`src/rtl/regfile_read_arbiter_pkg.sv`:
```
`default_nettype none
// ============================================================================
// Module      : regfile_pkg
// Description : Register-file shared constants and types.
// Revision    : 1.0 - initial release
// ============================================================================
package regfile_pkg;

    localparam int NUM_REGS = 32;
    localparam int REG_W    = 64;
    localparam int ADDR_W   = 5;
    localparam logic [4:0] ZR_ADDR = 5'd31;

    typedef logic [4:0]  reg_addr_t;
    typedef logic [63:0] reg_data_t;

    typedef enum logic [1:0] {
        SRC_RF     = 2'd0,
        SRC_BYPASS = 2'd1,
        SRC_ZERO   = 2'd2
    } data_src_e;

endpackage
`default_nettype wire

```
`src/rtl/regfile_read_arbiter_if.sv`:
```
`default_nettype none
// ============================================================================
// Module      : regfile_read_arbiter_if
// Description : Requester, read-mux and write-port bundle for the arbiter.
// Revision    : 1.0 - initial release
// ============================================================================
interface regfile_read_arbiter_if #(
    parameter int NUM_REQ = 3,
    parameter int REG_W   = regfile_pkg::REG_W,
    parameter int ADDR_W  = regfile_pkg::ADDR_W
);
    logic [NUM_REQ-1:0]        req_valid;
    logic [NUM_REQ*ADDR_W-1:0] req_addr;
    logic [NUM_REQ-1:0]        req_ready;
    logic                      hold;
    logic [ADDR_W-1:0]         rd_sel;
    logic [REG_W-1:0]          rd_data;
    logic                      wr_en;
    logic [ADDR_W-1:0]         wr_addr;
    logic [REG_W-1:0]          wr_data;
    logic [NUM_REQ-1:0]        rsp_valid;
    logic [REG_W-1:0]          rsp_data;

    modport slave (
        input  req_valid, req_addr, hold, rd_data, wr_en, wr_addr, wr_data,
        output req_ready, rd_sel, rsp_valid, rsp_data
    );

    modport master (
        output req_valid, req_addr, hold, rd_data, wr_en, wr_addr, wr_data,
        input  req_ready, rd_sel, rsp_valid, rsp_data
    );
endinterface
`default_nettype wire

```
`src/rtl/regfile_read_arbiter_rr_pick.sv`:
```
`default_nettype none
// ============================================================================
// Module      : rr_pick
// Description : Combinational round-robin picker starting at ptr.
// Revision    : 1.0 - initial release
// ============================================================================
module rr_pick #(
    parameter int NUM_REQ = 3
) (
    input  wire logic [NUM_REQ-1:0]         req,
    input  wire logic [$clog2(NUM_REQ)-1:0] ptr,
    output logic      [NUM_REQ-1:0]         gnt,
    output logic      [$clog2(NUM_REQ)-1:0] idx,
    output logic                            any
);
    localparam int PTR_W = $clog2(NUM_REQ);

    int w_j;

    always_comb begin
        gnt = '0;
        idx = '0;
        any = 1'b0;
        w_j = 0;
        for (int k = 0; k < NUM_REQ; k++) begin
            w_j = int'(ptr) + k;
            if (w_j >= NUM_REQ) begin
                w_j = w_j - NUM_REQ;
            end
            if (!any && req[w_j]) begin
                any      = 1'b1;
                idx      = PTR_W'(w_j);
                gnt[w_j] = 1'b1;
            end
        end
    end
endmodule
`default_nettype wire

```
`src/rtl/regfile_read_arbiter.sv`:
```
`default_nettype none
// ============================================================================
// Module      : regfile_read_arbiter
// Description : Round-robin sharing of the register-file read port with
//               XZR and write-bypass handling and a registered response.
// Revision    : 1.0 - initial release
// ============================================================================
module regfile_read_arbiter
    import regfile_pkg::*;
#(
    parameter int NUM_REQ = 3,
    parameter int REG_W   = regfile_pkg::REG_W,
    parameter int ADDR_W  = regfile_pkg::ADDR_W
) (
    input  wire logic              clk,
    input  wire logic              reset,
    regfile_read_arbiter_if.slave  bus
);
    localparam int PTR_W = $clog2(NUM_REQ);

    logic [PTR_W-1:0]   r_ptr;
    logic [NUM_REQ-1:0] r_rsp_valid;
    logic [REG_W-1:0]   r_rsp_data;

    logic [NUM_REQ-1:0] w_req;
    logic [NUM_REQ-1:0] w_gnt;
    logic [PTR_W-1:0]   w_gidx;
    logic [PTR_W-1:0]   w_ptr_nxt;
    logic               w_any;
    logic [ADDR_W-1:0]  w_addr;
    data_src_e          w_src;
    logic [REG_W-1:0]   w_data;

    // Reset and hold both suppress grants, which keeps rd_sel/req_ready at zero.
    assign w_req = (reset || bus.hold) ? '0 : bus.req_valid;

    rr_pick #(
        .NUM_REQ (NUM_REQ)
    ) u_pick (
        .req (w_req),
        .ptr (r_ptr),
        .gnt (w_gnt),
        .idx (w_gidx),
        .any (w_any)
    );

    assign w_addr        = bus.req_addr[int'(w_gidx)*ADDR_W +: ADDR_W];
    assign bus.req_ready = w_gnt;
    assign bus.rd_sel    = w_any ? w_addr : '0;
    assign w_ptr_nxt     = (int'(w_gidx) == NUM_REQ - 1) ? '0 : w_gidx + 1'b1;

    // XZR outranks bypass, so a write to register 31 is never forwarded.
    always_comb begin
        w_src = SRC_RF;
        if (w_addr == ADDR_W'(ZR_ADDR)) begin
            w_src = SRC_ZERO;
        end else if (bus.wr_en && (bus.wr_addr == w_addr)) begin
            w_src = SRC_BYPASS;
        end
    end

    always_comb begin
        w_data = bus.rd_data;
        case (w_src)
            SRC_ZERO:   w_data = '0;
            SRC_BYPASS: w_data = bus.wr_data;
            default:    w_data = bus.rd_data;
        endcase
    end

    always_ff @(posedge clk or posedge reset) begin
        if (reset) begin
            r_ptr       <= '0;
            r_rsp_valid <= '0;
            r_rsp_data  <= '0;
        end else begin
            r_rsp_valid <= w_gnt;
            if (w_any) begin
                r_ptr      <= w_ptr_nxt;
                r_rsp_data <= w_data;
            end
        end
    end

    assign bus.rsp_valid = r_rsp_valid;
    assign bus.rsp_data  = r_rsp_data;
endmodule
`default_nettype wire
```
`src/flat_wrapper.sv`:
```
// flat-port wrapper written by rule: the top's interface ports become plain ports
module regfile_read_arbiter_flat import regfile_pkg::*;
#(
    parameter int NUM_REQ = 3,
    parameter int REG_W   = regfile_pkg::REG_W,
    parameter int ADDR_W  = regfile_pkg::ADDR_W
)
  (clk, reset, bus_req_valid, bus_req_addr, bus_hold, bus_rd_data, bus_wr_en, bus_wr_addr, bus_wr_data, bus_req_ready, bus_rd_sel, bus_rsp_valid, bus_rsp_data);
  regfile_read_arbiter_if #(.NUM_REQ(NUM_REQ), .REG_W(REG_W), .ADDR_W(ADDR_W)) bus_i ();
  input  wire logic clk;
  input  wire logic reset;
  input wire logic [$bits(bus_i.req_valid)-1:0] bus_req_valid;
  input wire logic [$bits(bus_i.req_addr)-1:0] bus_req_addr;
  input wire logic [$bits(bus_i.hold)-1:0] bus_hold;
  input wire logic [$bits(bus_i.rd_data)-1:0] bus_rd_data;
  input wire logic [$bits(bus_i.wr_en)-1:0] bus_wr_en;
  input wire logic [$bits(bus_i.wr_addr)-1:0] bus_wr_addr;
  input wire logic [$bits(bus_i.wr_data)-1:0] bus_wr_data;
  output wire logic [$bits(bus_i.req_ready)-1:0] bus_req_ready;
  output wire logic [$bits(bus_i.rd_sel)-1:0] bus_rd_sel;
  output wire logic [$bits(bus_i.rsp_valid)-1:0] bus_rsp_valid;
  output wire logic [$bits(bus_i.rsp_data)-1:0] bus_rsp_data;
  assign bus_i.req_valid = bus_req_valid;
  assign bus_i.req_addr = bus_req_addr;
  assign bus_i.hold = bus_hold;
  assign bus_i.rd_data = bus_rd_data;
  assign bus_i.wr_en = bus_wr_en;
  assign bus_i.wr_addr = bus_wr_addr;
  assign bus_i.wr_data = bus_wr_data;
  assign bus_req_ready = bus_i.req_ready;
  assign bus_rd_sel = bus_i.rd_sel;
  assign bus_rsp_valid = bus_i.rsp_valid;
  assign bus_rsp_data = bus_i.rsp_data;
  regfile_read_arbiter #(.NUM_REQ(NUM_REQ), .REG_W(REG_W), .ADDR_W(ADDR_W)) u_core (.clk(clk), .reset(reset), .bus(bus_i));
endmodule
```
`config.mk`:
```
export PLATFORM = ihp-sg13g2
export DESIGN_NAME = regfile_read_arbiter_flat
export DESIGN_NICKNAME = d
export VERILOG_FILES = /design/src/rtl/regfile_read_arbiter_pkg.sv /design/src/rtl/regfile_read_arbiter_if.sv /design/src/rtl/regfile_read_arbiter_rr_pick.sv /design/src/rtl/regfile_read_arbiter.sv /design/src/flat_wrapper.sv
export SDC_FILE = /design/constraint.sdc
export NUM_CORES = 1
export LEC_CHECK = 0
export ABC_AREA = 1
export BUFFER_PORTS_ARGS = -buffer_cell sg13g2_buf_2
export CAP_MARGIN = 20
export CELL_PAD_IN_SITES_DETAIL_PLACEMENT = 0
export CELL_PAD_IN_SITES_GLOBAL_PLACEMENT = 2
export CORE_AREA = 25 25 196 199
export DETAILED_ROUTE_END_ITERATION = 6
export DIE_AREA = 0 0 221 224
export GPL_ROUTABILITY_DRIVEN = 1
export PLACE_DENSITY_LB_ADDON = 0.1
export REMOVE_ABC_BUFFERS = 1
export SLEW_MARGIN = 10
export SYNTH_ARGS = -nofsm -noshare
export SYNTH_HDL_FRONTEND = slang
export SYNTH_SLANG_ARGS = --single-unit
```
`constraint.sdc`:
```
create_clock -name clk -period 2.1 [get_ports clk]
set_input_delay 0.42 -clock clk [delete_from_list [all_inputs] [get_ports clk]]
set_output_delay 0.42 -clock clk [all_outputs]
set_load 0.01 [all_outputs]
```
`ihp-sg13g2_excerpts/config.mk`:
```
# Some lines of ihp-sg13g2/config.mk
# A value set with ?= is a default, which the design's own settings replace.
export DONT_USE_CELLS += \
sg13g2_lgcp_1 \
sg13g2_sighold \
sg13g2_slgcp_1 \
sg13g2_dfrbp_2
export IO_PLACER_V ?= Metal2
export IO_PLACER_H ?= Metal3
export MIN_ROUTING_LAYER    ?= Metal2
export MAX_ROUTING_LAYER    ?= Metal5
```
`ihp-sg13g2_excerpts/tech.lef`:
```
# Some lines of ihp-sg13g2/lef/sg13g2_tech.lef
LAYER Metal2
  TYPE ROUTING ;
  DIRECTION VERTICAL ;
  PITCH 0.48 ;
  WIDTH 0.20 ;
END Metal2
LAYER Metal3
  TYPE ROUTING ;
  DIRECTION HORIZONTAL ;
  PITCH 0.42 ;
  WIDTH 0.20 ;
END Metal3
LAYER Metal4
  TYPE ROUTING ;
  DIRECTION VERTICAL ;
  PITCH 0.48 ;
  WIDTH 0.20 ;
END Metal4
LAYER Metal5
  TYPE ROUTING ;
  DIRECTION HORIZONTAL ;
  PITCH 0.42 ;
  WIDTH 0.20 ;
END Metal5
# Some lines of ihp-sg13g2/lef/sg13g2_stdcell.lef
SITE CoreSite
  CLASS CORE ;
  SIZE 0.48 BY 3.78 ;
END CoreSite
```
`ihp-sg13g2_excerpts/setRC.tcl`:
```
# Some lines of ihp-sg13g2/setRC.tcl
# kohm/um and pF/um, for estimates until the routed wires are extracted.
set_layer_rc -layer Metal2 -resistance 2.53519E-03 -capacitance 1.69121E-04
set_layer_rc -layer Metal3 -resistance 1.54329E-03 -capacitance 1.82832E-04
set_layer_rc -layer Metal4 -resistance 6.31424E-04 -capacitance 1.66454E-04
set_layer_rc -layer Metal5 -resistance 6.84051E-04 -capacitance 8.57431E-05
set_wire_rc -signal -resistance 2.07259E-03 -capacitance 1.73072E-04
set_wire_rc -clock -resistance 2.48603E-03 -capacitance 1.44812E-04
```
`ihp-sg13g2_excerpts/cells.lib`:
```
/* An excerpt, not the whole library; the values are those that the flow read. It holds, for a
   selection of cell families, the type with the most total area after synthesis (run 1). Some cells
   of the worst setup path after layout (run 1) are included. Some of that path's arcs have their
   delay table, in full. Where several tables fit an arc's edges, the slowest sets its delay; tables
   that set no delay on this path are left out. Other cells, attributes and tables are omitted. */
/* ihp-sg13g2/lib/sg13g2_stdcell_typ_1p20V_25C.lib */
library (sg13g2_stdcell_typ_1p20V_25C) {
  delay_model : table_lookup;
  capacitive_load_unit (1,pf);
  leakage_power_unit : "1pW";
  time_unit : "1ns";
  voltage_unit : "1V";
  nom_temperature : 25;
  nom_voltage : 1.2;
  operating_conditions (sg13g2_stdcell_typ_1p20V_25C) {
    process : 1;
    temperature : 25;
    voltage : 1.2;
  }
  lu_table_template (TIMING_DELAY_7x7ds1) {
    variable_1 : input_net_transition;
    variable_2 : total_output_net_capacitance;
  }
  cell (sg13g2_dfrbpq_1) {
    area : 48.9888;
    cell_leakage_power : 510.516;
    pin (Q) {
      direction : "output";
      function : "IQ";
      max_capacitance : 0.3;
    }
    pin (CLK) {
      direction : "input";
      capacitance : 0.00276968;
    }
    pin (D) {
      direction : "input";
      capacitance : 0.00141962;
    }
    pin (RESET_B) {
      direction : "input";
      capacitance : 0.00508666;
    }
    ff (IQ,IQN) {
      clear : "RESET_B'";
      clocked_on : "CLK";
      next_state : "D";
    }
  }
  cell (sg13g2_nand3_1) {
    area : 9.072;
    cell_leakage_power : 87.1848;
    pin (Y) {
      direction : "output";
      function : "!(A*B*C)";
      max_capacitance : 0.3;
    }
    pin (A) {
      direction : "input";
      capacitance : 0.00287977;
    }
    pin (B) {
      direction : "input";
      capacitance : 0.00300949;
    }
    pin (C) {
      direction : "input";
      capacitance : 0.00297917;
    }
  }
  cell (sg13g2_nor2_2) {
    area : 10.8864;
    pin (Y) {
      direction : "output";
      function : "!(A+B)";
      max_capacitance : 0.3;
      timing () {
        related_pin : "A";
        timing_sense : negative_unate;
        timing_type : combinational;
        cell_rise (TIMING_DELAY_7x7ds1) {
          index_1 ("0.0186, 0.0966, 0.174, 0.3294, 0.6408, 1.263, 2.5074");
          index_2 ("0.001, 0.0234, 0.039, 0.0648, 0.108, 0.18, 0.3");
          values ( \
            "0.0393946, 0.106203, 0.15156, 0.226241, 0.351065, 0.55913, 0.905332", \
            "0.0627281, 0.136898, 0.183051, 0.258155, 0.383367, 0.591488, 0.938075", \
            "0.0745904, 0.16073, 0.209575, 0.286174, 0.411712, 0.620061, 0.966714", \
            "0.0886413, 0.198483, 0.254663, 0.338018, 0.468399, 0.678387, 1.02547", \
            "0.103554, 0.253653, 0.325128, 0.424193, 0.570256, 0.792368, 1.14477", \
            "0.12346, 0.326083, 0.422011, 0.551189, 0.728166, 0.984079, 1.36435", \
            "0.151259, 0.4223, 0.551574, 0.725507, 0.961217, 1.27751, 1.72753" \
          );
        }
      }
    }
    pin (A) {
      direction : "input";
      capacitance : 0.00580332;
    }
    pin (B) {
      direction : "input";
      capacitance : 0.00560432;
    }
  }
  cell (sg13g2_nor2b_1) {
    area : 9.072;
    cell_leakage_power : 130.258;
    pin (Y) {
      direction : "output";
      function : "!(A+!B_N)";
      max_capacitance : 0.3;
    }
    pin (A) {
      direction : "input";
      capacitance : 0.00292348;
    }
    pin (B_N) {
      direction : "input";
      capacitance : 0.00226593;
    }
  }
  cell (sg13g2_xnor2_1) {
    area : 14.5152;
    pin (Y) {
      direction : "output";
      function : "!(A^B)";
      max_capacitance : 0.3;
      timing () {
        related_pin : "A";
        timing_sense : positive_unate;
        timing_type : combinational;
        when : "B";
        cell_fall (TIMING_DELAY_7x7ds1) {
          index_1 ("0.0186, 0.0966, 0.174, 0.3294, 0.6408, 1.263, 2.5074");
          index_2 ("0.001, 0.0234, 0.039, 0.0648, 0.108, 0.18, 0.3");
          values ( \
            "0.071193, 0.16795, 0.232227, 0.338121, 0.51493, 0.809684, 1.30039", \
            "0.106734, 0.203694, 0.26812, 0.374088, 0.551458, 0.84564, 1.33683", \
            "0.130174, 0.227612, 0.291968, 0.397946, 0.575111, 0.869976, 1.36067", \
            "0.163839, 0.262362, 0.326809, 0.43271, 0.609731, 0.904456, 1.39557", \
            "0.210486, 0.31224, 0.376005, 0.482153, 0.658833, 0.953468, 1.44452", \
            "0.269102, 0.378545, 0.442499, 0.54727, 0.723865, 1.01858, 1.50942", \
            "0.341313, 0.465667, 0.529794, 0.635591, 0.811128, 1.10565, 1.59615" \
          );
        }
      }
    }
    pin (A) {
      direction : "input";
      capacitance : 0.00562179;
    }
    pin (B) {
      direction : "input";
      capacitance : 0.00508831;
    }
  }
}
```
### Word level (Yosys, flattened, before mapping)

Cells that the tools add are included.

| storage, ports and cells | value |
|---|---|
| register bits | 69 |
| bits of input ports | 155 |
| word-level logic and storage cells | 69 |
| output and inout bits | 75 |

| operators by class | value |
|---|---|
| reductions and logical operators | 9 |
| equality and inequality tests | 5 |
| muxes and demuxes | 33 |
| $lt $le $gt $ge | 9 |
| multiply operators | 1 |
| $add $sub $neg | 6 |
| shift operators | 1 |
| bitwise gates (word level) | 2 |

Operators by type and width:

| cell | number |
|---|---|
| $pmux 64 s2 | 1 |
| $ge 32x1->1 const B | 3 |
| $lt 32x4->1 const B | 3 |
| $mux 32 | 3 |
| $shiftx 15x32->5 | 1 |
| $mux 1 | 13 |
| $mux 3 | 4 |
| $mux 2 | 5 |
| $sub 3x2->4 const B | 2 |
| $bmux 1 s2 | 3 |
| $demux 1 s2 | 3 |
| $ge 3x2->1 const B | 2 |
| $logic_and 1x1->1 | 6 |
| $or 3x3->3 | 2 |
| $eq 5x5->1 | 1 |
| $eq 5x5->1 const B | 1 |
| $mul 2x3->5 const B | 1 |
| $mux 5 | 1 |
| $eq 2x2->1 const B | 2 |
| $add 2x1->3 const B | 1 |
| $add 2x2->3 const B | 1 |
| $sub 2x2->3 const B | 1 |
| $add 2x1->2 const B | 1 |
| $eq 2x1->1 const B | 1 |
| other kinds (3) | 4 |

### Logic depth before layout (Yosys ltp)

Gate-level depths: netlist (run 1).

| logic depth | value |
|---|---|
| word-level depth | 20 |
| mapped depth | 21 |
| gate-level depth less buffers | 19 |

### By module

Synthesis (run 1) repeated with hierarchy kept, for this count alone.

| second synthesis, totals | value |
|---|---|
| cells, all modules | 714 |
| area total of the unflattened synthesis | 10227.8 um^2 |

Modules (own cells, without submodules):

| module | cells an instance | times used | area an instance (um^2) | seq. area each (um^2) |
|---|---|---|---|---|
| regfile_read_arbiter | 669 | 1 | 9870.3 | 3380.2 |
| rr_pick | 45 | 1 | 357.4 | 0.0 |

### Worst setup path after synthesis (run 1)

Ideal clock, no wire load.

| timing | value |
|---|---|
| kind | input to register |
| start point | input port bus_req_valid[1] |
| end point | register u_core.r_rsp_data[0] (netlist: u_core.bus.rsp_data[0]) |
| buffers on the path | 2 |
| data arrival time | 1.805 ns |
| required time | 1.977 ns |
| library setup time | 0.123 ns |
| slack | 0.172 ns |
| stages on the path | 19 |
| path through | inv_1 nor3_2 nand2_1 nand3_1 nand3b_1 nand2_1 nor2_2 inv_4 nand2b_1 nand2_1 nor2_2 nand2_1 a21oi_2 inv_1 nand2_1 buf_8 buf_8 nand3_1 a21oi_1 |

| between the ends | value |
|---|---|
| longest elaborated chain between the ends | 19 |
| elaborated cells on any way between the ends | 30 |
| those cells by class | mul: 1; eq/ne: 4; shift: 1; mux: 19; reduce/logical: 5 |

RTL lines:

| what | line | source |
|---|---|---|
| from (decl) | flat_wrapper.sv:12 | `input wire logic [$bits(bus_i.req_valid)-1:0] bus_req_valid;` |
| $mux 3 * | regfile_read_arbiter.sv:35 | `assign w_req = (reset \|\| bus.hold) ? '0 : bus.req_valid;` |
| $bmux 1 s2 | regfile_read_arbiter_rr_pick.sv:30 | `if (!any && req[w_j]) begin` |
| $mux 1 (implied by the code) (2 in a row) | regfile_read_arbiter_rr_pick.sv:30 |  |
| $mux 1 | regfile_read_arbiter_rr_pick.sv:30 |  |
| $logic_not 1->1 | regfile_read_arbiter_rr_pick.sv:30 |  |
| $logic_and 1x1->1 | regfile_read_arbiter_rr_pick.sv:30 |  |
| $mux 1 | regfile_read_arbiter_rr_pick.sv:30 |  |
| $logic_not 1->1 | regfile_read_arbiter_rr_pick.sv:30 |  |
| (+2 left out) | - |  |
| $mul 2x3->5 | regfile_read_arbiter.sv:47 | `assign w_addr = bus.req_addr[int'(w_gidx)*ADDR_W +: ADDR_W];` |
| $shiftx 15x32->5 | regfile_read_arbiter.sv:47 |  |
| $eq 5x5->1 | regfile_read_arbiter.sv:57 | `end else if (bus.wr_en && (bus.wr_addr == w_addr)) begin` |
| $logic_and 1x1->1 | regfile_read_arbiter.sv:57 |  |
| $mux 1 | regfile_read_arbiter.sv:57 |  |
| $mux 2 | regfile_read_arbiter.sv:55 | `if (w_addr == ADDR_W'(ZR_ADDR)) begin` |
| $eq 2x1->1 / $eq 2x2->1 (equally long branches) | regfile_read_arbiter.sv:64 | `case (w_src)` |
| $pmux 64 s2 | regfile_read_arbiter.sv:64 |  |
| to (signal assigned) | regfile_read_arbiter.sv:80 | `r_rsp_data <= w_data;` |
| to (decl) | regfile_read_arbiter.sv:23 | `logic [REG_W-1:0] r_rsp_data;` |

Every way passes the cells marked *; elsewhere a longest branch is shown, timed or not. The select of a mux whose other input is x is not followed.
A chain may end at the register's enable or synchronous reset.

### Worst setup path in the final report (run 1)

| timing | value |
|---|---|
| start point | register u_core.r_ptr[0] |
| end point | output port bus_rd_sel[4] |

| between the ends | value |
|---|---|
| longest elaborated chain between the ends | 15 |
| elaborated cells on any way between the ends | 33 |
| those cells by class | add/sub: 5; mul: 1; order compare: 3; shift: 1; mux: 19; reduce/logical: 4 |

RTL lines:

| what | line | source |
|---|---|---|
| from (decl) | regfile_read_arbiter.sv:21 | `logic [PTR_W-1:0] r_ptr;` |
| from (signal assigned) | regfile_read_arbiter.sv:79 | `r_ptr <= w_ptr_nxt;` |
| branches (longest 14 deep; another with $mul 2x3->5) | - |  |
| $mux 5 * | regfile_read_arbiter.sv:49 | `assign bus.rd_sel = w_any ? w_addr : '0;` |
| to (decl) | flat_wrapper.sv:20 | `output wire logic [$bits(bus_i.rd_sel)-1:0] bus_rd_sel;` |

Mark *: on every way between the ends. The select of a mux whose other input is x is not followed.

### Cells and area after synthesis (run 1), for the excerpt's cell types

Cells by type:

| cell | number | area of all instances (um^2) |
|---|---|---|
| dfrbpq_1 | 69 | 3380.2 |
| nand3_1 | 88 | 798.3 |
| nor2b_1 | 66 | 598.8 |
| nor2_2 | 6 | 65.3 |
| xnor2_1 | 3 | 43.5 |
| other types (19) | 377 | 3425.6 |
| total | 609 | 8311.8 |

### Cell delays on the worst setup path of the routed design (run 1)

Loads are pin plus wire capacitance. Wire resistance can move a delay away from a plain table lookup.

| start of the path | value |
|---|---|
| kind | register to output |
| clock arrival at the launching flip-flop | 0.2928 ns |

Arcs:

| cell | pins | edges | wire delay to the input (ns) | input transition (ns) | load (pF) | cell delay (ns) |
|---|---|---|---|---|---|---|
| dfrbpq_2 | CLK -> Q | rise -> fall | 0.0000 | 0.0276 | 0.0228 | 0.2007 |
| xnor2_1 | A -> Y | fall -> fall | 0.0003 | 0.0476 | 0.0161 | 0.1496 |
| nand2_1 | A -> Y | fall -> rise | 0.0002 | 0.1112 | 0.0057 | 0.0645 |
| nand3_1 | C -> Y | rise -> fall | 0.0001 | 0.0493 | 0.0097 | 0.1205 |
| nor2_2 | A -> Y | fall -> rise | 0.0000 | 0.1070 | 0.0075 | 0.0863 |
| nand3_1 | A -> Y | rise -> fall | 0.0000 | 0.0602 | 0.0105 | 0.1180 |
| buf_8 | A -> X | fall -> fall | 0.0001 | 0.1110 | 0.0234 | 0.1128 |
| nand2_2 | A -> Y | fall -> rise | 0.0004 | 0.0272 | 0.0332 | 0.0707 |
| buf_2 | A -> X | rise -> rise | 0.0002 | 0.0845 | 0.0115 | 0.1039 |
| nand2_2 | A -> Y | rise -> fall | 0.0002 | 0.0365 | 0.0034 | 0.0382 |
| nand3_1 | A -> Y | fall -> rise | 0.0000 | 0.0263 | 0.0084 | 0.0496 |
| nand2_1 | B -> Y | rise -> fall | 0.0001 | 0.0556 | 0.0069 | 0.0728 |
| buf_1 | A -> X | fall -> fall | 0.0001 | 0.0541 | 0.0060 | 0.0801 |
| nor2_2 | B -> Y | fall -> rise | 0.0000 | 0.0290 | 0.0082 | 0.0562 |
| buf_2 | A -> X | rise -> rise | 0.0001 | 0.0572 | 0.0133 | 0.0934 |

| at the end point | value |
|---|---|
| data arrival time | 1.7122 ns |
| required time | 1.6800 ns |
| slack | -0.0322 ns |

==> metrics.md, run 1 <==
| Metric | Value |
|---|---|
| Critical path buffer and inverter count | 4 |
| Net Sw Power | 2.39 mW |
| Sequential area share after synthesis | between 40% and 50% |
| Clock tree buffer depth | 2 |
| Final WS setup | -0.0322 ns |
| Fin util | between 40 and 50% |
| Area contributors post-synth | dfrbpq_1 (41%), nand3_1 (9.6%), nor2b_1 (7.2%) |
| Initial DRT Pass Iterations | 4 |
| R2R cell count | 20 |
| Mean post-synth cell area | around 14 um^2 |
| Worst r2r src | u_core.r_ptr[0] |
| Initial antenna violation count | 0 |
| Mapped Cells | just over 600 |
| Yosys reg bits | 69 |
| Power share of the clock group | 21.2% |
| Final Hold Viols | 0 |
| Slowest stage delay, CP | ~0.20 ns |
| Relative slew slack | between 80% and 90% |
| Area growth, synth to finish | 56.3% |
| CTS tree | done |
| Top-count cell post-synth | nand3_1 |
| Failing checks | fanout limit, setup timing |
| H-Tree Depth | 4 |
| Input/output buffers | approximately 230 |
| First-pass GRT wire length | roughly 41 mm |
| Fin crit share | 102% |
| Cell Chain, Critical Path | xnor2_1 -> nand2_1 -> nand3_1 -> nor2_2 -> nand3_1 -> buf_8 -> nand2_2 -> buf_2 -> nand2_2 -> nand3_1 -> nand2_1 -> buf_1 -> nor2_2 -> buf_2 |
| Arrival time worst endpoint | between 1.5 and 2 ns |
| Via count | slightly above 5000 |
| Crit Path Category | reg2out |
| RePlAce Congestion | around 0.59 |
| Sw Share | between 30 and 40% |
| Iter 0 DRT Violations | approximately 190 |
| Ports | between 200 and 250 |
| Routed wire per std cell | slightly below 30 um |
| Reg2reg end | u_core.bus.rsp_data[46] |
| Worst Hold Path EP | u_core.bus.rsp_data[23] |
| Layout cell share with drive strength beyond 1 | 42.2% |
| Max cap viols | 0 |
| Startpoint types | flip-flop |
| Residual DRC | 0 |
| Die height | roughly 220 um |
| Cts bufs inserted | 17 |
| Hold WC Path Type | in2reg |
| Pre-CTS setup slack | -0.454 ns |
| Setup violators final | 3 |
| Hold depth | 3 |
| Flip-flop and latch area | 3380 um^2 |
| Clock transition at path regs | ~0.03 ns |
| Root Buffer | buf_8 |
| Crit path capture type | output pin |
| Tmin final | ~2.1 ns |
| Worst VDD drop | 9.39 mV |
| Slew at the pin closest to its max-slew limit | 0.268 ns |
| Cell Pwr Density | approximately 600 nW/um^2 |
| Hold Startpoint | bus_rd_data[23] |
| Well tap count | 0 |
| Fmax | 0.469 GHz |
| Cell-internal power | approximately 5.5 mW |
| CP Max Fanout | 6 |
| Post-synth top area cell | dfrbpq_1 |
| Top-area cell type share of the netlist area | about two fifths |
| Row count | 45 |
| Max-fanout violation count | 1 |
| CP dominant cell by count | nand3_1 |
| Ant. Diodes | 0 |
| Die area | just under 50000 um^2 |
| Post-synth top cells | nand3_1 (88), inv_1 (80), nor2_1 (72), dfrbpq_1 (69), nor2b_1 (66) |
| Logic gate share of total power | between 40% and 50% |
| Mapped cell area | slightly above 8000 um^2 |
| Synth cell types | 24 |
| RSZ-0062 raised after global routing | true |
| Data required time at the worst endpoint | ~1.7 ns |
| DP Wirelength | around 23 mm |
| Status | finished with violations |
| Final clock skew | 0.00268 ns |
| GRT overflow | 0 |
| Critical path's slowest cell | dfrbpq_2 |
| Vias in the first global route | 5583 |
| Final Slew Violations | 0 |
| Latest clock arrival within the worst-skew pair | 0.30 ns |
| Power share of the sequential group | a little under two fifths |
| R2R Setup Slk | -0.02 ns |
| Largest net degree at the start of global routing | 17 |
| Largest delay share family, worst path | simple AND/OR/NAND/NOR gates |
| Pleak | 1080 nW |
| Core area | a little under 30000 um^2 |
| Via-to-Cell Ratio | roughly 5.3 |
| Fillers | 1880 |
| Clk sink count | 69 |
| Total GRT Usage | about 7.5% |
| Nets | around 1100 |
| Top FF cell, synth | dfrbpq_1 |
| Fin Setup TNS | -0.0584 ns |
| Die width | between 200 and 250 um |
| Area of the multi-input gates | 4130 um^2 |
| Antenna viol nets, final | 0 |
| Total wire length | around 28 mm |
| Starting Density | 28.7% |
| Yosys warnings | 1 |
[power by group through the flow]
stage | logic (mW) | clock network [mW] | registers (mW)
final | 3.27 | 1.66 | 2.91
after global routing | 3.61 | 1.75 | 2.97
after CTS | 3.18 | 1.69 | 2.92
after detailed placement | 3.02 | 0 | 2.93
after global placement | 2.98 | 0 | 2.93
after floorplan | 1.49 | 0 | 2.99
[metrics by stage]
stage	hold slack (ns)	cell area, um^2	std cells	power [mW]
4_1_cts	0.283	12500	961	7.80
6_report	0.300	13000	969	7.84
3_3_place_gp	0.292	11100	917	5.91
3_5_place_dp	0.293	11100	917	5.94
2_1_floorplan	0.302	7700	565	4.48
5_1_grt	0.278	13000	969	8.33
[worst max path at each step]
stage | from | end | cells past startpoint
6_report | u_core.r_ptr[0] | bus_rd_sel[4] | 14
3_5_place_dp | reset | u_core.bus.rsp_data[42] | 18
5_1_grt | u_core.r_ptr[0] | u_core.bus.rsp_data[5] | 20
4_1_cts | u_core.r_ptr[0] | bus_rd_sel[4] | 14
3_3_place_gp | reset | u_core.bus.rsp_data[19] | 18
2_1_floorplan | bus_req_valid[1] | u_core.bus.rsp_data[17] | 16
[cell type report]
| class | count | area share, % |
|---|---|---|
| Timing Repair Buffer | 376 | 32.5 |
| Clock buffer | 17 | 5.77 |
| Inverter | 82 | 3.49 |
| Sequential cell | 69 | 26.0 |
| Clock inverter | 11 | 0.461 |
| Multi-Input combinational cell | 414 | 31.8 |
[cell families after synthesis]
group	count (synthesis)	synth area share [%]
flip-flops	69	40.7
AO/OA/AOI/OAI	67	7.42
AND/OR/NAND/NOR	344	38.6
XOR/XNOR	3	0.524
buffers and inverters	126	12.8
[placed cells by master, fill, tap and decap left out, drive strengths merged]
cell type,n
a21o,1
a21oi,66
and2,1
buf,393
dfrbpq,69
inv,93
nand2,36
nand2b,5
nand3,88
nand3b,1
nand4,1
nor2,78
nor2b,66
nor3,68
xnor2,3
[per-layer routing]
layer / vias to the layer above / routed length [um] / global-route usage, %
Metal5: - / 0 / 0
Metal4: 0 / 169 / 0
Metal3: 40 / 13100 / 12.1
Metal2: 2342 / 15000 / 18.2
Metal1: 2722 / - / -
[what timing repair did]
item                                    4_1_cts  5_1_grt
hold endpoints to repair                      0        0
setup buffers                                16        9
hold buffers                                  0        0
endpoints found under the setup margin       69       70
gates resized for setup                      59       47
pin swaps                                    22       54
[state kept, by name (all words and copies together), names as in the netlist]
signal	cells
u_core.bus.rsp_valid	3
u_core.r_ptr	2
u_core.bus.rsp_data	64
[worst reg2reg max path, stage by stage, from the launching register on]
cell	delay (ns)
dfrbpq_2	0.20
xnor2_1	0.15
nand2_1	0.06
nand3_1	0.12
nor2_2	0.09
nand3_1	0.12
buf_8	0.11
buf_1	0.07
nand3_1	0.04
nand3_1	0.14
buf_1	0.11
nand3_1	0.05
nand2_2	0.05
nor2_2	0.05
nand3_1	0.11
buf_8	0.12
buf_16	0.08
buf_16	0.07
nor3_2	0.11
nor2b_1	0.06
a21oi_1	0.08
(Power assumes the default switching activity.)
==> run 2, diff against run 1 <==
- ABC_AREA: 1 -> 0
- CELL_PAD_IN_SITES_DETAIL_PLACEMENT: 0 -> default
- CELL_PAD_IN_SITES_GLOBAL_PLACEMENT: 2 -> default
- CORE_AREA: 25 25 196 199 -> 25 25 167 170
- DIE_AREA: 0 0 221 224 -> 0 0 192 195
- PLACE_DENSITY_LB_ADDON: 0.1 -> default
==> metrics.md, run 2 <==
| Metric | Value |
|---|---|
| Top FF cell, synth | dfrbpq_1 |
| Residual DRC | 0 (unchanged) |
| Max-fanout violation count | 1 (unchanged) |
| Largest delay share family, worst path | simple AND/OR/NAND/NOR gates |
| Input/output buffers | 229 (unchanged) |
| CP dominant cell by count | a21o_1 |
| Metal3 routed WL | 9.31 mm (-29%) |
| Mapped cell area | 6930 um^2 (-17%) |
| Logic gate share of total power | 15.4% (-26 points) |
| Startpoint types | flip-flop |
| Sw Share | 18.5% (-12 points) |
| CTS tree | done |
| Pleak | 676 nW (-38%) |
| Cell-internal power | 3.56 mW (-35%) |
| Fin util | 51.9% (+7.0 points) |
| Routed wire per std cell | 31.0 um (+6.3%) |
| Mean post-synth cell area | 20.4 um^2 (+49%) |
| Total GRT Usage | 7.03% (-0.42 points) |
| Fin Setup TNS | 0 ns (+0.0584 ns) |
| Metal4 WL | 124 um (-27%) |
| Area growth, synth to finish | 47.7% |
| Critical path buffer and inverter count | 4 (unchanged) |
| Mapped Cells | 340 (-44%) |
| Most common cell after layout, fill and taps aside | buf_2 |
| Critical path's slowest cell | dfrbpq_2 |
| CP Max Fanout | 6 (unchanged) |
| Relative slew slack | 89.1% (-0.22 points) |
| Crit path capture type | flip-flop |
| Yosys reg bits | 69 (unchanged) |
| Final non-filler cell total | 654 (-33%) |
| Cell Pwr Density | 426 nW/um^2 (-29%) |
| Layout cell share with drive strength beyond 1 | 42.4% (+0.15 points) |
| Antenna viol nets, final | 0 (unchanged) |
| Clock tree buffer depth | 2 (unchanged) |
| DP Cell Count | 618 (-33%) |
| Hold depth | 1 (-2) |
| Cts hold-fix bufs | 0 (unchanged) |
| Tmin final | 2.04 ns (-0.0960 ns) |
| R2R Setup Slk | 0.06 ns (+0.08 ns) |
| Area contributors post-synth | dfrbpq_1 (49%), mux2_1 (17%), a21o_1 (12%) |
| DP Wirelength | 17.2 mm (-26%) |
| Post-synth top area cell | dfrbpq_1 |
| Data required time at the worst endpoint | 2.28 ns (+0.60 ns) |
| GRT overflow | 0 (unchanged) |
| Die width | 192 um (-13%) |
| Most frequent cells in the layout | buf_2 (238), a21o_1 (68), dfrbpq_1 (67) |
| Max cap viols | 0 (unchanged) |
| Fmax | 0.491 GHz (+4.7%) |
| Clock transition at path regs | 0.03 ns (about the same) |
| Fin crit share | 97.0% (-4.6 points) |
| Nets | 800 (-28%) |
| Ports | 230 (unchanged) |
| Core area | 19700 um^2 (-32%) |
| RePlAce Congestion | 0.598 (+1.4%) |
| Power share of the sequential group | 47.6% (+11 points) |
| Worst r2r src | u_core.r_ptr[1] |
| Ant. Diodes | 0 (unchanged) |
| Via count | 3488 (-32%) |
| Hold Startpoint | u_core.r_ptr[0] |
| Cts bufs inserted | 17 (unchanged) |
| Die area | 37400 um^2 (-24%) |
| Setup violators final | 0 (-3) |
| Final Slew Violations | 0 (unchanged) |
| Die height | 195 um (-13%) |
| Crit Path Category | reg2reg |
| Worst hold slack | 0.331 ns (+0.0310 ns) |
| Synth cell types | 29 (+21%) |
| Iter 0 DRT Violations | 125 (-36%) |
| Sequential area share after synthesis | 48.8% (+8.1 points) |
| Total wire length | 20.2 mm (-28%) |
| Hold WC Path Type | reg2reg |
| Routed Metal2 length | 10.8 mm (-28%) |
| H-Tree Depth | 4 (unchanged) |
| Vias in the first global route | 3904 (-30%) |
| First-pass GRT wire length | 29.0 mm (-29%) |
| Root Buffer | buf_8 |
| Critical path depth | 13 (-1) |
| Starting Density | 35.1% (+6.4 points) |
| Top-area cell type share of the netlist area | 48.8% (+8.1 points) |
| Pwr Total | 4.37 mW (-44%) |
| Post-synth top cells | dfrbpq_1 (69), a21o_1 (68), mux2_1 (65), and2_1 (64), buf_1 (16) |
| Slowest stage delay, CP | 0.21 ns (about the same) |
| Reg2reg end | u_core.bus.rsp_data[27] |
| Well tap count | 0 (unchanged) |
| Power share of the clock group | 37.0% (+16 points) |
| Worst VDD drop | 5.11 mV (-46%) |
| Arrival time worst endpoint | 2.21 ns (+0.50 ns) |
| Row count | 37 (-18%) |
| Final Hold Viols | 0 (unchanged) |
| Max reg flops | 64 (unchanged) |
| Slew at the pin closest to its max-slew limit | 0.274 ns (+0.00559 ns) |
| Failing checks | fanout limit |
| Largest net degree at the start of global routing | 17 (unchanged) |
| Initial DRT Pass Iterations | 4 (unchanged) |
| Final clock skew | 0.00234 ns (-0.000335 ns) |
| Via-to-Cell Ratio | 5.33 (+1.3%) |
| Fillers | 1137 (-40%) |
| Status | finished with violations |
| Yosys warnings | 1 (unchanged) |
| Worst Hold Path EP | u_core.r_ptr[0] |
| Cell Chain, Critical Path | nand2b_1 -> a21o_1 -> a21o_1 -> inv_4 -> a221oi_1 -> or3_1 -> nand4_1 -> nor4_2 -> buf_2 -> buf_2 -> buf_8 -> mux2_1 -> a21o_1 |
| Clk sink count | 69 (unchanged) |
| R2R cell count | 13 (-35%) |
| Latest clock arrival within the worst-skew pair | 0.29 ns (about the same) |
| Net Sw Power | 0.808 mW (-66%) |
| Initial antenna violation count | 0 (unchanged) |
| Top-count cell post-synth | dfrbpq_1 |
[run 2: cell count changes after synthesis, moves of 31 or more]
cell     delta
nor2_1     -67
nor3_1     -31
a21o_1     +67
and2_1     +63
a21oi_1    -63
inv_1      -76
nor2b_1    -64
mux2_1     +65
nor3_2     -32
nand3_1    -86
[run 2: area by class of cell]
cell class | instances | area [um^2] | share of cell area (%)
flip-flops and latches | 69 | 3380 | 33.0
inverters | 5 | 32.7 | 0.319
clock buffers | 17 | 749 | 7.32
multi-input cells | 243 | 3120 | 30.4
clock inverters | 11 | 59.9 | 0.585
repair buffers | 309 | 2900 | 28.3
[run 2: worst max-delay path by stage]
stage | startpoint | end | slack [ns]
floorplan | reset | u_core.bus.rsp_data[0] | -1.87
global placement | reset | u_core.bus.rsp_data[29] | -0.14
detailed placement | bus_req_valid[0] | u_core.bus.rsp_data[25] | -0.18
CTS | u_core.r_ptr[1] | u_core.bus.rsp_data[29] | 0.05
global route | u_core.r_ptr[1] | u_core.bus.rsp_data[27] | -0.03
finish | u_core.r_ptr[1] | u_core.bus.rsp_data[27] | 0.06
[run 2: timing repair]
| item | in CTS | in global routing |
|---|---|---|
| setup buffers | 0 | 8 |
| setup endpoints to repair | 0 | 59 |
| resized for setup | 0 | 10 |
[run 2: kinds of logic after synthesis]
kind of cell	synth area share, %
compound gates	14.0
simple gates	13.4
flops	48.8
buf+inv	6.36
mux	17.0
xor+xnor	0.419
[run 2: power by group through the flow]
stage | registers, mW | logic [mW] | clock network, mW
2_1_floorplan | 2.12 | 0.278 | 0
3_3_place_gp | 2.09 | 0.661 | 0
3_5_place_dp | 2.09 | 0.672 | 0
4_1_cts | 2.08 | 0.675 | 1.65
5_1_grt | 2.10 | 0.733 | 1.70
6_report | 2.08 | 0.672 | 1.62
[run 2: metrics by stage]
stage	setup slack [ns]	area (um^2)
global route	-0.0269	10200
detailed placement	-0.184	9330
CTS	0.0482	10100
global placement	-0.137	9330
finish	0.0638	10200
floorplan	-1.87	6520
[run 2: layer usage]
metal	vias up	track usage (%)	share of wire, %
Metal1	1872	-	-
Metal2	1594	17.0	53
Metal3	22	11.7	46
Metal4	0	0	0.61
Metal5	-	0	0
==> run 3, diff against run 2 <==
- RECOVER_POWER: default -> 100
==> metrics.md, run 3 (synthesized netlist as in run 2, its figures left out) <==
| Metric | Value |
|---|---|
| Area growth, synth to finish | 47.4% |
| First-pass GRT wire length | 29.0 mm (unchanged) |
| Input/output buffers | 229 (unchanged) |
| Total GRT Usage | 7.03% (unchanged) |
| Cell Pwr Density | 427 nW/um^2 (+0.17%) |
| Most frequent cells in the layout | buf_2 (236), a21o_1 (68), dfrbpq_1 (67) |
| Failing checks | fanout limit |
| Root Buffer | buf_8 |
| Ports | 230 (unchanged) |
| Fin Setup TNS | 0 ns (unchanged) |
| Final non-filler cell total | 654 (unchanged) |
| Data required time at the worst endpoint | 2.28 ns (about the same) |
| Max cap viols | 0 (unchanged) |
| Pwr Total | 4.36 mW (about the same) |
| Row count | 37 (unchanged) |
| Slew at the pin closest to its max-slew limit | 0.274 ns (unchanged) |
| GRT overflow | 0 (unchanged) |
| Fmax | 0.495 GHz (+0.72%) |
| Core area | 19700 um^2 (unchanged) |
| Die area | 37400 um^2 (unchanged) |
| Clock transition at path regs | 0.03 ns (about the same) |
| Initial DRT Pass Iterations | 4 (unchanged) |
| Clk sink count | 69 (unchanged) |
| Hold depth | 1 (unchanged) |
| Final Hold Viols | 0 (unchanged) |
| Crit path capture type | flip-flop |
| Worst r2r src | u_core.r_ptr[1] |
| Relative slew slack | 89.1% (unchanged) |
| Residual DRC | 0 (unchanged) |
| Reg2reg end | u_core.bus.rsp_data[27] |
| Worst Hold Path EP | u_core.r_ptr[0] |
| Setup violators final | 0 (unchanged) |
| Tmin final | 2.02 ns (-0.0145 ns) |
| Layout cell share with drive strength beyond 1 | 41.9% (-0.46 points) |
| CTS tree | done |
| Initial antenna violation count | 0 (unchanged) |
| Pleak | 676 nW (about the same) |
| Max reg flops | 64 (unchanged) |
| Max-fanout violation count | 1 (unchanged) |
| Iter 0 DRT Violations | 123 (-1.6%) |
| Crit Path Category | reg2reg |
| Fin crit share | 96.3% (-0.69 points) |
| Die width | 192 um (unchanged) |
| Fillers | 1139 (+0.18%) |
| DP Cell Count | 618 (unchanged) |
| Well tap count | 0 (unchanged) |
| Metal4 usage | 0% (unchanged) |
| Antenna viol nets, final | 0 (unchanged) |
| Die height | 195 um (unchanged) |
| Startpoint types | flip-flop |
| Nets | 800 (unchanged) |
| Worst hold slack | 0.331 ns (+0.00000300 ns) |
| R2R cell count | 13 (unchanged) |
| Status | finished with violations |
| Routed wire per std cell | 30.9 um (about the same) |
| Latest clock arrival within the worst-skew pair | 0.29 ns (about the same) |
| RePlAce Congestion | 0.598 (unchanged) |
| Via count | 3484 (-0.11%) |
| Ant. Diodes | 0 (unchanged) |
| Arrival time worst endpoint | 2.20 ns (about the same) |
| Final Slew Violations | 0 (unchanged) |
| H-Tree Depth | 4 (unchanged) |
| R2R Setup Slk | 0.08 ns (about the same) |
| Most common cell after layout, fill and taps aside | buf_2 |
| Metal2 Use GR | 17.0% (unchanged) |
| Clock tree buffer depth | 2 (unchanged) |
| CP Max Fanout | 6 (unchanged) |
| Hold Startpoint | u_core.r_ptr[0] |
| Vias in the first global route | 3904 (unchanged) |
| Cts bufs inserted | 17 (unchanged) |
| Via-to-Cell Ratio | 5.33 (-0.11%) |
| DP Wirelength | 17.2 mm (unchanged) |
| Total wire length | 20.2 mm (about the same) |
| Metal3 Use GR | 11.7% (unchanged) |
| Cts hold-fix bufs | 0 (unchanged) |
| Largest net degree at the start of global routing | 17 (unchanged) |
| Final clock skew | 0.00239 ns (+0.0000475 ns) |
| Worst VDD drop | 5.10 mV (about the same) |
| Busiest layer in global routing | Metal2 |
| Hold WC Path Type | reg2reg |
| Starting Density | 35.1% (unchanged) |
==> run 3: area by class of cell <==
type / count / area (um^2) / area share, %
flip-flops and latches: 69 / 3380 / 33.1
inverters: 5 / 32.7 / 0.320
multi-input cells: 243 / 3120 / 30.5
clock buffers: 17 / 749 / 7.33
clock inverters: 11 / 59.9 / 0.586
repair buffers: 309 / 2880 / 28.2
==> run 3: worst max-delay path by stage <==
stage                           startpoint                       to  slack, ns
final                      u_core.r_ptr[1]  u_core.bus.rsp_data[27]       0.08
after global routing       u_core.r_ptr[1]  u_core.bus.rsp_data[41]      -0.02
after CTS                  u_core.r_ptr[1]  u_core.bus.rsp_data[29]       0.05
after detailed placement  bus_req_valid[0]  u_core.bus.rsp_data[25]      -0.18
after global placement               reset  u_core.bus.rsp_data[29]      -0.14
after floorplan                      reset   u_core.bus.rsp_data[0]      -1.87
==> run 3: worst max-delay path, cell delays in order, from the launching register on <==
cell      delay [ns]
dfrbpq_2        0.21
nand2b_1        0.08
a21o_1          0.10
a21o_1          0.14
inv_4           0.05
a221oi_1        0.19
or3_1           0.16
nand4_1         0.14
nor4_2          0.21
buf_2           0.17
buf_2           0.09
buf_8           0.08
mux2_1          0.16
a21o_1          0.12
==> run 3: repair_timing <==
action | in CTS | in global routing
gates resized for setup | 0 | 10
setup buffers | 0 | 8
setup endpoints to repair | 0 | 59
==> run 3: metal layers <==
layer | wire (um) | vias to the layer above
Metal1 | - | 1872
Metal2 | 10800 | 1588
Metal3 | 9300 | 24
Metal4 | 131 | 0
Metal5 | 0 | -
==> run 3: metrics by stage <==
step	instance area (um^2)	utilization, %	worst slack, ns
2_1_floorplan	6520	-	-1.87
3_3_place_gp	9330	47.3	-0.137
3_5_place_dp	9330	47.3	-0.184
4_1_cts	10100	51.4	0.0482
5_1_grt	10200	51.8	-0.0171
6_report	10200	51.8	0.0783
==> run 3: report_power, final <==
part	internal (mW)	switching (mW)	total [mW]
sequential	2.02	0.0607	2.08
clock	1.15	0.463	1.62
combinational	0.386	0.284	0.670
total	3.56	0.808	4.36
